**config.mk**
```make
export PLATFORM = asap7
export DESIGN_NAME = controller_fsm_mc_flat
export DESIGN_NICKNAME = d
export VERILOG_FILES = /design/src/rtl/controller_fsm_mc_if.sv /design/src/rtl/controller_fsm_mc.sv /design/src/flat_wrapper.sv
export SDC_FILE = /design/constraint.sdc
export NUM_CORES = 1
export LEC_CHECK = 0
export ABC_CLOCK_PERIOD_IN_PS = 530
export BUFFER_PORTS_ARGS = -buffer_cell BUFx2_ASAP7_75t_R
export CAP_MARGIN = 40
export CORE_MARGIN = 3
export CORE_UTILIZATION = 50
export CORNER = BC
export CTS_BUF_LIST = BUFx2_ASAP7_75t_R
export CTS_CLUSTER_SIZE = 14
export DETAILED_ROUTE_END_ITERATION = 8
export MAX_ROUTING_LAYER = M5
export PLACE_DENSITY = 0.85
export SKIP_CTS_REPAIR_TIMING = 1
export SLEW_MARGIN = 20
export SYNTH_ARGS = -nofsm -noshare
export SYNTH_HDL_FRONTEND = slang
export SYNTH_SLANG_ARGS = --single-unit
```
**constraint.sdc**
```tcl
# times in ps, capacitances in fF
create_clock -name Clk -period 530 [get_ports Clk]
set_clock_uncertainty 5 [all_clocks]
set_input_delay 53 -clock Clk [delete_from_list [all_inputs] [get_ports Clk]]
set_output_delay 53 -clock Clk [all_outputs]
set_load 2 [all_outputs]
```
**src/rtl/controller_fsm_mc_if.sv**
```systemverilog
// Control bundle between the multi-cycle controller and the datapath / instruction memory.
// The controller takes the master side; the datapath or a testbench takes the slave side.
interface controller_fsm_mc_if #(
  parameter int OP_W  = 4,
  parameter int CNT_W = 4
);
  logic [OP_W-1:0]  Opcode;
  logic [CNT_W-1:0] ShAmt;
  logic             Z;
  logic             C;
  logic             IMemAck;
  logic             Resume;
  logic             IMemReq;
  logic             LoadIR;
  logic             IncPC;
  logic             SelPC;
  logic             LoadPC;
  logic             LoadReg;
  logic             LoadAcc;
  logic [1:0]       SelAcc;
  logic [OP_W-1:0]  SelALU;
  logic             Halted;
  logic [1:0]       Fault;
  logic [2:0]       State;

  modport master (
    input  Opcode, ShAmt, Z, C, IMemAck, Resume,
    output IMemReq, LoadIR, IncPC, SelPC, LoadPC, LoadReg, LoadAcc,
           SelAcc, SelALU, Halted, Fault, State
  );

  modport slave (
    output Opcode, ShAmt, Z, C, IMemAck, Resume,
    input  IMemReq, LoadIR, IncPC, SelPC, LoadPC, LoadReg, LoadAcc,
           SelAcc, SelALU, Halted, Fault, State
  );
endinterface

```
**src/rtl/controller_fsm_mc.sv**
```systemverilog
// Multi-cycle accumulator-CPU controller: FETCH/DECODE/EXEC sequencing with multi-cycle
// shifts, conditional jumps, resumable HALT and sticky fault trapping.
module controller_fsm_mc #(
  parameter int OP_W    = 4,
  parameter int CNT_W   = 4,
  parameter int TIMEOUT = 15
) (
  input  logic                 Clk,
  input  logic                 reset_n,
  controller_fsm_mc_if.master  bus
);

  typedef enum logic [2:0] {
    S_IDLE   = 3'd0,
    S_FETCH  = 3'd1,
    S_DECODE = 3'd2,
    S_EXEC   = 3'd3,
    S_HALTED = 3'd4,
    S_FAULT  = 3'd5
  } state_t;

  localparam logic [OP_W-1:0] OP_NOP    = OP_W'(4'h0);
  localparam logic [OP_W-1:0] OP_ADD    = OP_W'(4'h1);
  localparam logic [OP_W-1:0] OP_SUB    = OP_W'(4'h2);
  localparam logic [OP_W-1:0] OP_NOR    = OP_W'(4'h3);
  localparam logic [OP_W-1:0] OP_R2A    = OP_W'(4'h4);
  localparam logic [OP_W-1:0] OP_A2R    = OP_W'(4'h5);
  localparam logic [OP_W-1:0] OP_JZR    = OP_W'(4'h6);
  localparam logic [OP_W-1:0] OP_JZI    = OP_W'(4'h7);
  localparam logic [OP_W-1:0] OP_JNZR   = OP_W'(4'h8);
  localparam logic [OP_W-1:0] OP_JCI    = OP_W'(4'h9);
  localparam logic [OP_W-1:0] OP_JNZI   = OP_W'(4'hA);
  localparam logic [OP_W-1:0] OP_SHFL   = OP_W'(4'hB);
  localparam logic [OP_W-1:0] OP_SHFR   = OP_W'(4'hC);
  localparam logic [OP_W-1:0] OP_I2A    = OP_W'(4'hD);
  localparam logic [OP_W-1:0] OP_ILL    = OP_W'(4'hE);
  localparam logic [OP_W-1:0] OP_HALT   = OP_W'(4'hF);

  state_t           state_q, state_d;
  logic [CNT_W-1:0] cnt_q, cnt_d;
  logic [OP_W-1:0]  op_q, op_d;
  logic [CNT_W-1:0] sh_q, sh_d;
  logic [1:0]       fault_q, fault_d;

  logic [CNT_W:0]   cnt_inc;
  logic             illegal;

  assign cnt_inc = {1'b0, cnt_q} + (CNT_W+1)'(1);
  assign illegal = ((bus.Opcode >> 4) != '0) || (bus.Opcode == OP_ILL);

  always_ff @(posedge Clk or negedge reset_n) begin
    if (!reset_n) begin
      state_q <= S_IDLE;
      cnt_q   <= '0;
      op_q    <= '0;
      sh_q    <= '0;
      fault_q <= 2'b00;
    end else begin
      state_q <= state_d;
      cnt_q   <= cnt_d;
      op_q    <= op_d;
      sh_q    <= sh_d;
      fault_q <= fault_d;
    end
  end

  always_comb begin
    state_d     = state_q;
    cnt_d       = cnt_q;
    op_d        = op_q;
    sh_d        = sh_q;
    fault_d     = fault_q;
    bus.IMemReq = 1'b0;
    bus.LoadIR  = 1'b0;
    bus.IncPC   = 1'b0;
    bus.SelPC   = 1'b0;
    bus.LoadPC  = 1'b0;
    bus.LoadReg = 1'b0;
    bus.LoadAcc = 1'b0;
    bus.SelAcc  = 2'b00;
    bus.SelALU  = OP_NOP;
    bus.Halted  = 1'b0;

    case (state_q)
      S_IDLE: state_d = S_FETCH;

      S_FETCH: begin
        bus.IMemReq = 1'b1;
        if (bus.IMemAck) begin
          bus.LoadIR = 1'b1;
          cnt_d      = '0;
          state_d    = S_DECODE;
        end else if (TIMEOUT != 0 && cnt_inc == (CNT_W+1)'(TIMEOUT)) begin
          cnt_d   = '0;
          fault_d = 2'b10;
          state_d = S_FAULT;
        end else begin
          cnt_d = cnt_inc[CNT_W-1:0];
        end
      end

      S_DECODE: begin
        op_d = bus.Opcode;
        sh_d = bus.ShAmt;
        if (illegal) begin
          fault_d = 2'b01;
          state_d = S_FAULT;
        end else begin
          state_d = S_EXEC;
        end
      end

      S_EXEC: begin
        state_d = S_FETCH;
        case (op_q)
          OP_ADD, OP_SUB, OP_NOR: begin
            bus.LoadAcc = 1'b1;
            bus.SelAcc  = 2'b11;
            bus.SelALU  = op_q;
            bus.IncPC   = 1'b1;
          end
          OP_SHFL, OP_SHFR: begin
            // sh_q doubles as the remaining-cycle counter; zero means no shift at all
            if (sh_q == '0) begin
              bus.IncPC = 1'b1;
            end else begin
              bus.LoadAcc = 1'b1;
              bus.SelAcc  = 2'b11;
              bus.SelALU  = op_q;
              sh_d        = sh_q - CNT_W'(1);
              if (sh_q == CNT_W'(1)) begin
                bus.IncPC = 1'b1;
              end else begin
                state_d = S_EXEC;
              end
            end
          end
          OP_R2A: begin
            bus.LoadAcc = 1'b1;
            bus.SelAcc  = 2'b01;
            bus.IncPC   = 1'b1;
          end
          OP_A2R: begin
            bus.LoadReg = 1'b1;
            bus.IncPC   = 1'b1;
          end
          OP_I2A: begin
            bus.LoadAcc = 1'b1;
            bus.SelAcc  = 2'b00;
            bus.IncPC   = 1'b1;
          end
          OP_JZR, OP_JZI, OP_JNZR, OP_JNZI, OP_JCI: begin
            if ((op_q == OP_JZR  &&  bus.Z) || (op_q == OP_JZI  &&  bus.Z) ||
                (op_q == OP_JNZR && !bus.Z) || (op_q == OP_JNZI && !bus.Z) ||
                (op_q == OP_JCI  &&  bus.C)) begin
              bus.LoadPC = 1'b1;
              bus.SelPC  = (op_q != OP_JZR) && (op_q != OP_JNZR);
              bus.SelALU = op_q;
            end else begin
              bus.IncPC = 1'b1;
            end
          end
          OP_HALT: begin
            bus.IncPC  = 1'b1;
            bus.SelALU = op_q;
            state_d    = S_HALTED;
          end
          default: bus.IncPC = 1'b1;
        endcase
      end

      S_HALTED: begin
        bus.Halted = 1'b1;
        if (bus.Resume) state_d = S_FETCH;
      end

      S_FAULT: state_d = S_FAULT;

      default: state_d = S_IDLE;
    endcase
  end

  assign bus.Fault = fault_q;
  assign bus.State = state_q;

endmodule

```
**src/flat_wrapper.sv**
```systemverilog
// flat-port wrapper written by rule: the top's interface ports become plain ports
module controller_fsm_mc_flat 
#(
  parameter int OP_W    = 4,
  parameter int CNT_W   = 4,
  parameter int TIMEOUT = 15
)
  (Clk, reset_n, bus_Opcode, bus_ShAmt, bus_Z, bus_C, bus_IMemAck, bus_Resume, bus_IMemReq, bus_LoadIR, bus_IncPC, bus_SelPC, bus_LoadPC, bus_LoadReg, bus_LoadAcc, bus_SelAcc, bus_SelALU, bus_Halted, bus_Fault, bus_State);
  controller_fsm_mc_if #(.OP_W(OP_W), .CNT_W(CNT_W)) bus_i ();
  input  logic Clk;
  input  logic reset_n;
  input wire logic [$bits(bus_i.Opcode)-1:0] bus_Opcode;
  input wire logic [$bits(bus_i.ShAmt)-1:0] bus_ShAmt;
  input wire logic [$bits(bus_i.Z)-1:0] bus_Z;
  input wire logic [$bits(bus_i.C)-1:0] bus_C;
  input wire logic [$bits(bus_i.IMemAck)-1:0] bus_IMemAck;
  input wire logic [$bits(bus_i.Resume)-1:0] bus_Resume;
  output wire logic [$bits(bus_i.IMemReq)-1:0] bus_IMemReq;
  output wire logic [$bits(bus_i.LoadIR)-1:0] bus_LoadIR;
  output wire logic [$bits(bus_i.IncPC)-1:0] bus_IncPC;
  output wire logic [$bits(bus_i.SelPC)-1:0] bus_SelPC;
  output wire logic [$bits(bus_i.LoadPC)-1:0] bus_LoadPC;
  output wire logic [$bits(bus_i.LoadReg)-1:0] bus_LoadReg;
  output wire logic [$bits(bus_i.LoadAcc)-1:0] bus_LoadAcc;
  output wire logic [$bits(bus_i.SelAcc)-1:0] bus_SelAcc;
  output wire logic [$bits(bus_i.SelALU)-1:0] bus_SelALU;
  output wire logic [$bits(bus_i.Halted)-1:0] bus_Halted;
  output wire logic [$bits(bus_i.Fault)-1:0] bus_Fault;
  output wire logic [$bits(bus_i.State)-1:0] bus_State;
  assign bus_i.Opcode = bus_Opcode;
  assign bus_i.ShAmt = bus_ShAmt;
  assign bus_i.Z = bus_Z;
  assign bus_i.C = bus_C;
  assign bus_i.IMemAck = bus_IMemAck;
  assign bus_i.Resume = bus_Resume;
  assign bus_IMemReq = bus_i.IMemReq;
  assign bus_LoadIR = bus_i.LoadIR;
  assign bus_IncPC = bus_i.IncPC;
  assign bus_SelPC = bus_i.SelPC;
  assign bus_LoadPC = bus_i.LoadPC;
  assign bus_LoadReg = bus_i.LoadReg;
  assign bus_LoadAcc = bus_i.LoadAcc;
  assign bus_SelAcc = bus_i.SelAcc;
  assign bus_SelALU = bus_i.SelALU;
  assign bus_Halted = bus_i.Halted;
  assign bus_Fault = bus_i.Fault;
  assign bus_State = bus_i.State;
  controller_fsm_mc #(.OP_W(OP_W), .CNT_W(CNT_W), .TIMEOUT(TIMEOUT)) u_core (.Clk(Clk), .reset_n(reset_n), .bus(bus_i));
endmodule
```
==> impl_results.md, run 1 <==
* N_diodes at 0
* Most numerous cell in the Yosys netlist: AO21x1
* Pin count of the biggest net entering global routing at 18
* Startpoint types: register
* Area of the die at 154 sq um
* Setup crit end kind: output port
* PD cells at 14700 nW/um^2
* Syn Area/Cell at 0.122 sq um
* NumNets Final at 223
* Synth Register Bits at 17
* Synthesized cell area at 20.4 sq um
* Worst-margin pin slew at 89.0 ps
* Share of synthesized flip-flops with an asynchronous set or reset at 1.00
* Via count of the first global-routing pass at 1531
* Clock latency at the later pin of the worst-skew pair at 33 ps
* Die Y at 12.4 um
* Area grow syn2layout at 17.6%
* Dpl ws at 234 ps
* Starting Density at 0.544
* Dpl hpwl at 383 um
* Yosys warning count at 1
* Distinct cells, synth at 28
* CTS Sinks at 17
* Outcome: finished, final reports clean
* Final ANT Viol Nets at 0
* # H-tree levels at 1
* Root buffer cell: BUFx2
* Top-Level Pins at 33
* CTS tree: done
* Setup TNS at 0 ps
* Tightest Hold Check Type: primary input to asynchronous set/reset pin
* Period utilization at 0.635
* Kind of critical path: register to output port
* First-pass DRT Iterations at 2
* Seq/Total Area, Yosys at 0.315
* Post-route minimum period at 336 ps
* DRC violations left at 0
* WL/cell at 1.86 um
* Data arrival time of the critical path at 278 ps
* Most area-hungry cell type in the Yosys netlist: DFFASRHQNx1
* Largest cells by area after synthesis: DFFASRHQNx1, AO21x1, AND3x1
* Cell Chain, Critical Path: INVx2 > OR3x1 > AO221x1 > OA211x2 > NOR2x1 > BUFx2
* Main flop type after synthesis: DFFASRHQNx1
* Port Buf Inserts at 32
* Max cap viols at 0
* Slew Limit Fails at 0
* Iteration-0 DRC Markers at 55
* R2r setup slk at 286 ps
* Worst Path Required at 472 ps
* Core area at 37.5 sq um
* Final setup viols at 0
* Top cells by count, synth: AO21x1, DFFASRHQNx1, INVx1
* Synthesized instance count at 167
* IR drop worst, VDD at 3670 uV
* Post-DR vias/cell at 6.75
* Final Hold Viols at 0
* Die W at 12.4 um
* Final WL at 468 um
* FP Rows at 22
* Max Clk Rate at 2970 MHz
* Setup WS post-layout at 194 ps
* Vias after detailed routing at 1702
* Num CTS Buffers at 3
* Global route overflow at 0
* Filler cells at 233
* Clock transition at path regs at 22 ps
* CP max-delay cell: DFFASRHQNx1
* P_leak at 0.0120 uW
* CP max stage delay at 79 ps
* Clock buffer depth at 2
* First-pass GRT wire length at 744 um
* Maximum fanout along the worst path at 14
* Total GRT Usage at 0.0488
* Routability cong. at 0.562
* Slew HR at 0.722
* Layout cell share with drive strength beyond 1 at 0.322
* Top cell type's share of synthesized area at 0.315
* RSZ-0062 raised after global routing: no
-- metal layers --
layer	part of all wire	routed length, um	global-route usage	vias to the layer above
M1	-	-	-	658
M2	0.37	174	0.0814	900
M3	0.46	213	0.0732	122
M4	0.13	62	0.0173	22
M5	0.038	18	0.00984	0
M6	0	0	-	0
M7	0	0	-	-
-- area by class of cell --
type | instances | area [sq um] | share of cell area
clock buffer | 4 | 0.292 | 0.0121
inverter | 21 | 0.977 | 0.0407
multi-input combinational | 117 | 11.9 | 0.497
sequential | 17 | 6.44 | 0.268
tap | 44 | 1.28 | 0.0534
tie | 17 | 0.744 | 0.0310
timing repair buffer | 32 | 2.33 | 0.0971
-- stage by stage --
step | cell area [sq um] | power, uW | utilization | std cells | hold slack [ps]
3_3_place_gp | 23.7 | 330 | 0.632 | 248 | 33.0
6_report | 24.0 | 354 | 0.640 | 252 | 16.6
2_1_floorplan | 21.1 | 306 | - | 183 | 31.1
4_1_cts | 24.0 | 355 | 0.640 | 252 | 17.4
3_5_place_dp | 23.7 | 330 | 0.632 | 248 | 33.2
5_1_grt | 24.0 | 369 | 0.640 | 252 | 15.4
-- cells by family after synthesis --
| group | synth area share |
|---|---|
| AO/OA/AOI/OAI | 0.288 |
| buffers and inverters | 0.0978 |
| other | 0.00214 |
| flip-flops | 0.315 |
| AND/OR/NAND/NOR | 0.297 |
-- worst paths after layout --
| kind | startpoint | end | cells after the start |
|---|---|---|---|
| max reg2reg | u_core.op_q[2] | u_core.sh_q[2] | 5 |
| max | u_core.op_q[2] | bus_LoadAcc | 6 |
| min | reset_n | u_core.sh_q[3] | 1 |
| min in group Clk | bus_ShAmt[3] | u_core.sh_q[3] | 2 |
| max in group asynchronous | reset_n | u_core.bus.Fault[1] | 1 |
| min reg2reg | u_core.cnt_q[3] | u_core.cnt_q[3] | 1 |
-- state kept, by name (all words and copies together) (netlist names) --
register and cells:
u_core.bus.State 3, u_core.op_q 4, u_core.cnt_q 4, u_core.bus.Fault 2
u_core.sh_q 4
-- worst max-delay path, delay by kind of cell (launching register included) --
family,cells,cell delay (ps)
compound gates,2,83
buf+inv,2,39
flops,1,79
simple gates,2,42
-- layout by cell type (no fill, tap or decap), types with 10 or more instances in the layout --
master and instances:
BUFx2 36, AO21x1 19, INVx1 17, DFFASRHQNx1 17
TIEHIx1 17, AND3x1 11, OR3x1 10, NAND2x1 10
-- report_power, final --
part	internal, uW	switching [uW]	leakage, uW	total (uW)
clock	10.1	15.0	0.000174	25.1
combinational	98.8	105	0.00989	204
sequential	75.0	50.2	0.00192	125
total	184	170	0.0120	354
(Power assumes the default switching activity.)
==> run 2: changes to the inputs <==
Settings changed: ABC_AREA set to 1, ABC_CLOCK_PERIOD_IN_PS 530 to 320, PLACE_DENSITY 0.85 to 0.84.
Clock period 530 ps to 320 ps, I/O delays scaled along.
==> run 2 against run 1 <==
  * Non-clock buffer count grew 1
  * Final area up 12%
  * Utilization shrank 2.1 points
  * Critical path depth up 2
  * Power rose by 69%
  * Hold slack got worse by 9.5 ps
  * Combinational power increased by 85%
==> impl_results.md, run 2 <==
* Total power at 598 uW
* FP Rows at 24
* Die Y at 12.7 um
* Root buffer cell: BUFx2
* Most common cell after layout, fill and taps aside: BUFx2
* Setup crit end kind: output port
* Worst Path Required at 283 ps
* Final ANT Viol Nets at 0
* Slew HR at 0.778
* Cell Chain, Critical Path: INVx5 > NOR2x2 > NAND2x2 > INVx4 > AND3x1 > AOI21x1 > NAND2x2 > BUFx2
* Pin count of the biggest net entering global routing at 18
* Most numerous cell in the Yosys netlist: INVx1
* Top cells by count, synth: INVx1, NAND2x1, NOR2x1
* PD cells at 22300 nW/um^2
* Clock transition at path regs at 22 ps
* Global route overflow at 0
* CTS tree: done
* Vias after detailed routing at 1616
* Hold Startpoint: bus_Opcode[3]
* Top-Level Pins at 33
* Area of the die at 162 sq um
* Worst-margin pin slew at 71.2 ps
* Largest cells by area after synthesis: DFFASRHQNx1, OAI21x1, NAND2x1
* DRC violations left at 0
* WL/cell at 1.69 um
* Period utilization at 0.883
* # H-tree levels at 1
* Synthesized instance count at 181
* Most area-hungry cell type in the Yosys netlist: DFFASRHQNx1
* Tightest Hold Check Type: primary input to register
* Most frequent cells in the layout: BUFx2, INVx1, NAND2x1, NOR2x1
* P_leak at 0.0137 uW
* Port Buf Inserts at 32
* Total GRT Usage at 0.0465
* Post-DR vias/cell at 5.81
* Syn Area/Cell at 0.125 sq um
* Synthesized cell area at 22.7 sq um
* Slew Limit Fails at 0
* Post-route minimum period at 283 ps
* Startpoint types: register
* Num CTS Buffers at 3
* RSZ-0062 raised after global routing: no
* CP most frequent cell: NAND2x2
* N_diodes at 0
* Starting Density at 0.523
* Max Clk Rate at 3540 MHz
* Biggest regs: u_core.cnt_q (4), u_core.op_q (4), u_core.sh_q (4)
* First-pass GRT wire length at 755 um
* DP Area at 26.5 sq um
* Seq/Total Area, Yosys at 0.284
* NumNets Final at 245
* Top delay family on crit path: simple AND/OR/NAND/NOR gates
* Data arrival time of the critical path at 246 ps
* Setup TNS at 0 ps
* Reg2Reg Launch Point: u_core.bus.State[1]
* Cell area after layout at 26.8 sq um
* IR drop worst, VDD at 3760 uV
* Via count of the first global-routing pass at 1506
* Yosys warning count at 1
* CP max stage delay at 64 ps
* Buffer and inverter count on the worst path at 3
* Share of synthesized flip-flops with an asynchronous set or reset at 1.00
* Routability cong. at 0.588
* Kind of critical path: register to output port
* Outcome: finished, final reports clean
* Max cap viols at 0
* Distinct cells, synth at 32
* Filler cells at 265
* Clock buffer depth at 2
* Final setup viols at 0
* Final Hold Viols at 0
* CTS Sinks at 17
* Fin util at 0.619
* Clock latency at the later pin of the worst-skew pair at 33 ps
* Synth Register Bits at 17
* Top cell type's share of synthesized area at 0.284
* Main flop type after synthesis: DFFASRHQNx1
* Final WL at 470 um
* Area grow syn2layout at 18.3%
* CP max-delay cell: DFFASRHQNx1
* Core area at 43.4 sq um
* Die W at 12.7 um
* Maximum fanout along the worst path at 14
* Iteration-0 DRC Markers at 40
* Layout cell share with drive strength beyond 1 at 0.291
* First-pass DRT Iterations at 2
* CP Launch Point: u_core.bus.State[2]
* Dpl hpwl at 410 um
[run 2: cell count changes in the layout (fill, tap and decap cells not counted), moves of 7 or more]
cell / previous run / this run
NAND2x1: 10 / 21
AO21x1: 19 / 7
INVx1: 17 / 24
NOR2x1: 7 / 21
OAI21x1: 3 / 16
OR3x1: 10 / 0
[run 2: path summary, 6_finish.rpt]
path                                        to  slack [ps]  cells after the start
setup / recovery                   bus_LoadAcc          37                      8
hold / removal                  u_core.op_q[3]           7                      2
setup reg to reg           u_core.bus.Fault[1]         121                      6
hold reg to reg                u_core.cnt_q[3]          38                      1
max in group asynchronous  u_core.bus.State[1]         288                      2
min in group asynchronous      u_core.cnt_q[2]           8                      2
[run 2: per-layer routing]
| layer | up-vias | track usage | share of wire | routed length, um |
|---|---|---|---|---|
| M6 | 0 | - | 0 | 0 |
| M7 | - | - | 0 | 0 |
| M4 | 23 | 0.0165 | 0.087 | 41 |
| M2 | 866 | 0.0733 | 0.37 | 176 |
| M3 | 62 | 0.0723 | 0.49 | 230 |
| M5 | 0 | 0.0109 | 0.047 | 22 |
| M1 | 665 | - | - | - |
[run 2: layout make-up]
type	count	area, sq um	share of cell area
Clock buffer	4	0.292	0.0109
Tap cell	48	1.40	0.0521
Sequential cell	17	6.44	0.240
Multi-Input combinational cell	127	13.9	0.518
Timing Repair Buffer	33	2.41	0.0896
Tie cell	17	0.744	0.0277
Inverter	32	1.65	0.0614
[run 2: worst register-to-register path, stage delays in order (launching register included)]
cell,delay [ps]
DFFASRHQNx1,65
INVx4,15
AND3x1,40
INVx3,20
OAI21x1,22
OAI21x1,10
NAND2x1,10
[run 2: power breakdown]
part | internal (uW) | leakage (uW) | switching, uW
Clock | 16.7 | 0.000174 | 24.7
Combinational | 148 | 0.0116 | 230
Sequential | 121 | 0.00191 | 57.1
[run 2: cells by family after synthesis]
logic type / synth area share
buffers and inverters: 0.101
AND/OR/NAND/NOR: 0.340
XOR/XNOR: 0.0424
other: 0.00193
AO/OA/AOI/OAI: 0.231
flip-flops: 0.284
[run 2: stage by stage]
stage,instances,worst slack [ps],hold slack (ps)
2_1_floorplan,197,116,10.1
3_3_place_gp,273,80.8,33.9
3_5_place_dp,273,76.7,34.3
4_1_cts,277,38.4,-3.01
5_1_grt,278,27.5,5.90
6_report,278,37.5,7.16
==> run 3: changes to the inputs <==
Settings changed: ABC_CLOCK_PERIOD_IN_PS 320 to 250, PLACE_DENSITY 0.84 to 0.87.
Clock period 320 ps to 250 ps, I/O delays scaled along.
==> run 3 against run 2 <==
  * Via count grew 6.3%
  * Hold slack lost 6.0 ps
  * Non-clock buffer count grew 20
  * Combinational power grew 51%
  * Count of clock-buffer cells in the layout shrank 1
  * Sequential cell count is the same
  * Utilization grew 4.9 points
  * Sequential power grew 20%
==> impl_results.md, run 3 (synthesis gave the netlist of run 2 again) <==
* Final WL at 497 um
* RSZ-0062 raised after global routing: yes
* Area occupied by multi-input gates at 14.2 sq um
* P_leak at 0.0162 uW
* Top-Level Pins at 33
* Final Hold Viols at 0
* Setup TNS at 0 ps
* Data arrival time of the critical path at 213 ps
* M3 routed WL at 254 um
* Kind of critical path: register to output port
* Clock latency at the later pin of the worst-skew pair at 33 ps
* Slew Limit Fails at 0
* Area grow syn2layout at 27.7%
* M2 WL at 170 um
* Tightest Hold Check Type: primary input to register
* Starting Density at 0.523
* Die Y at 12.7 um
* Detail Route M4 WL at 46 um
* Final setup viols at 0
* Startpoint types: register
* WHS Path Cells at 3
* Routability cong. at 0.546
* Worst Path Required at 220 ps
* Slew HR at 0.774
* Via count of the first global-routing pass at 1586
* First-pass GRT wire length at 763 um
* Setup crit end kind: output port
* Maximum fanout along the worst path at 5
* PD cells at 28900 nW/um^2
* Vias after detailed routing at 1718
* Outcome: finished, final reports clean
* Total GRT Usage at 0.0465
* Num CTS Buffers at 3
* Max cap viols at 0
* Port Buf Inserts at 32
* FP Rows at 24
* Placed insts at 274
* CTS tree: done
* Worst-margin pin slew at 72.3 ps
* CTS Sinks at 17
* Dpl hpwl at 408 um
* Setup WS post-layout at 6.66 ps
* Core area at 43.4 sq um
* Non-filler cells, final at 298
* Clock transition at path regs at 22 ps
* N_diodes at 0
* Clock buffer depth at 2
* # H-tree levels at 1
* First-pass DRT Iterations at 4
* DRC violations left at 0
* Pin count of the biggest net entering global routing at 18
* Most common cell after layout, fill and taps aside: BUFx2
* Period utilization at 0.973
* Register Area at 6.44 sq um
* Post-route minimum period at 243 ps
* Root buffer cell: BUFx2
* Biggest regs: u_core.cnt_q (4), u_core.op_q (4), u_core.sh_q (4)
* Iteration-0 DRC Markers at 13
* Worst reg-to-reg path cell count at 10
* Dpl ws at 28.1 ps
* Final ANT Viol Nets at 0
* Filler cells at 242
* Die W at 12.7 um
* Area of the die at 162 sq um
* NumNets Final at 265
* Post-DR vias/cell at 5.77
* Max Clk Rate at 4110 MHz
* Fin util at 0.668
* Global route overflow at 0
* Layout cell share with drive strength beyond 1 at 0.372
* WL/cell at 1.67 um
* IR drop worst, VDD at 5220 uV
* Most frequent cells in the layout: BUFx2, INVx1, NOR2x1
-- run 3: changes by cell type in the layout (fill, tap and decap cells not counted), sizes merged --
cell and change:
BUF +19, INV +1
-- run 3: layout make-up --
class,count,area share
multi-input cells,127,0.491
flip-flops and latches,17,0.222
repair buffers,53,0.146
inverters,32,0.0574
well taps,48,0.0483
tie cells,17,0.0257
clock buffers,3,0.00755
clock inverters,1,0.00201
-- run 3: per-layer routing --
metal / GRT usage / vias to the layer above / part of all wire
M1: - / 705 / -
M2: 0.0716 / 892 / 0.34
M3: 0.0730 / 96 / 0.51
M4: 0.0148 / 25 / 0.093
M5: 0.0138 / 0 / 0.050
M6: - / 0 / 0
M7: - / - / 0
-- run 3: metrics by stage --
step | cell area, sq um | hold slack [ps] | power [uW]
floorplan | 23.4 | 3.10 | 664
global placement | 26.6 | 27.3 | 714
detailed placement | 26.6 | 27.1 | 721
CTS | 26.8 | -10.1 | 771
global route | 29.0 | 0.403 | 870
finish | 29.0 | 1.16 | 837
-- run 3: critical path, cell delays in order (launching register included) --
cell and delay (ps):
DFFASRHQNx1 57, INVx2 17, NOR2x2 17, NAND2x2 14, NAND2x2 14, NAND2x1 14
AND3x1 22, NOR2x1 7, BUFx2 15
-- run 3: report_power, final --
part / internal (uW) / switching [uW]
combinational: 241 / 330
sequential: 155 / 59.0
clock: 17.6 / 33.6
total: 414 / 423
-- run 3: path summary, 6_finish.rpt --
kind                                      from             endpoint  slack, ps
min in group asynchronous              reset_n       u_core.sh_q[3]         13
max                             u_core.op_q[2]        bus_SelALU[3]          7
min reg2reg                    u_core.cnt_q[3]      u_core.cnt_q[3]         37
min                                 bus_Resume  u_core.bus.State[2]          1
max in group asynchronous              reset_n      u_core.cnt_q[2]        188
max reg2reg                u_core.bus.State[2]       u_core.sh_q[3]         27
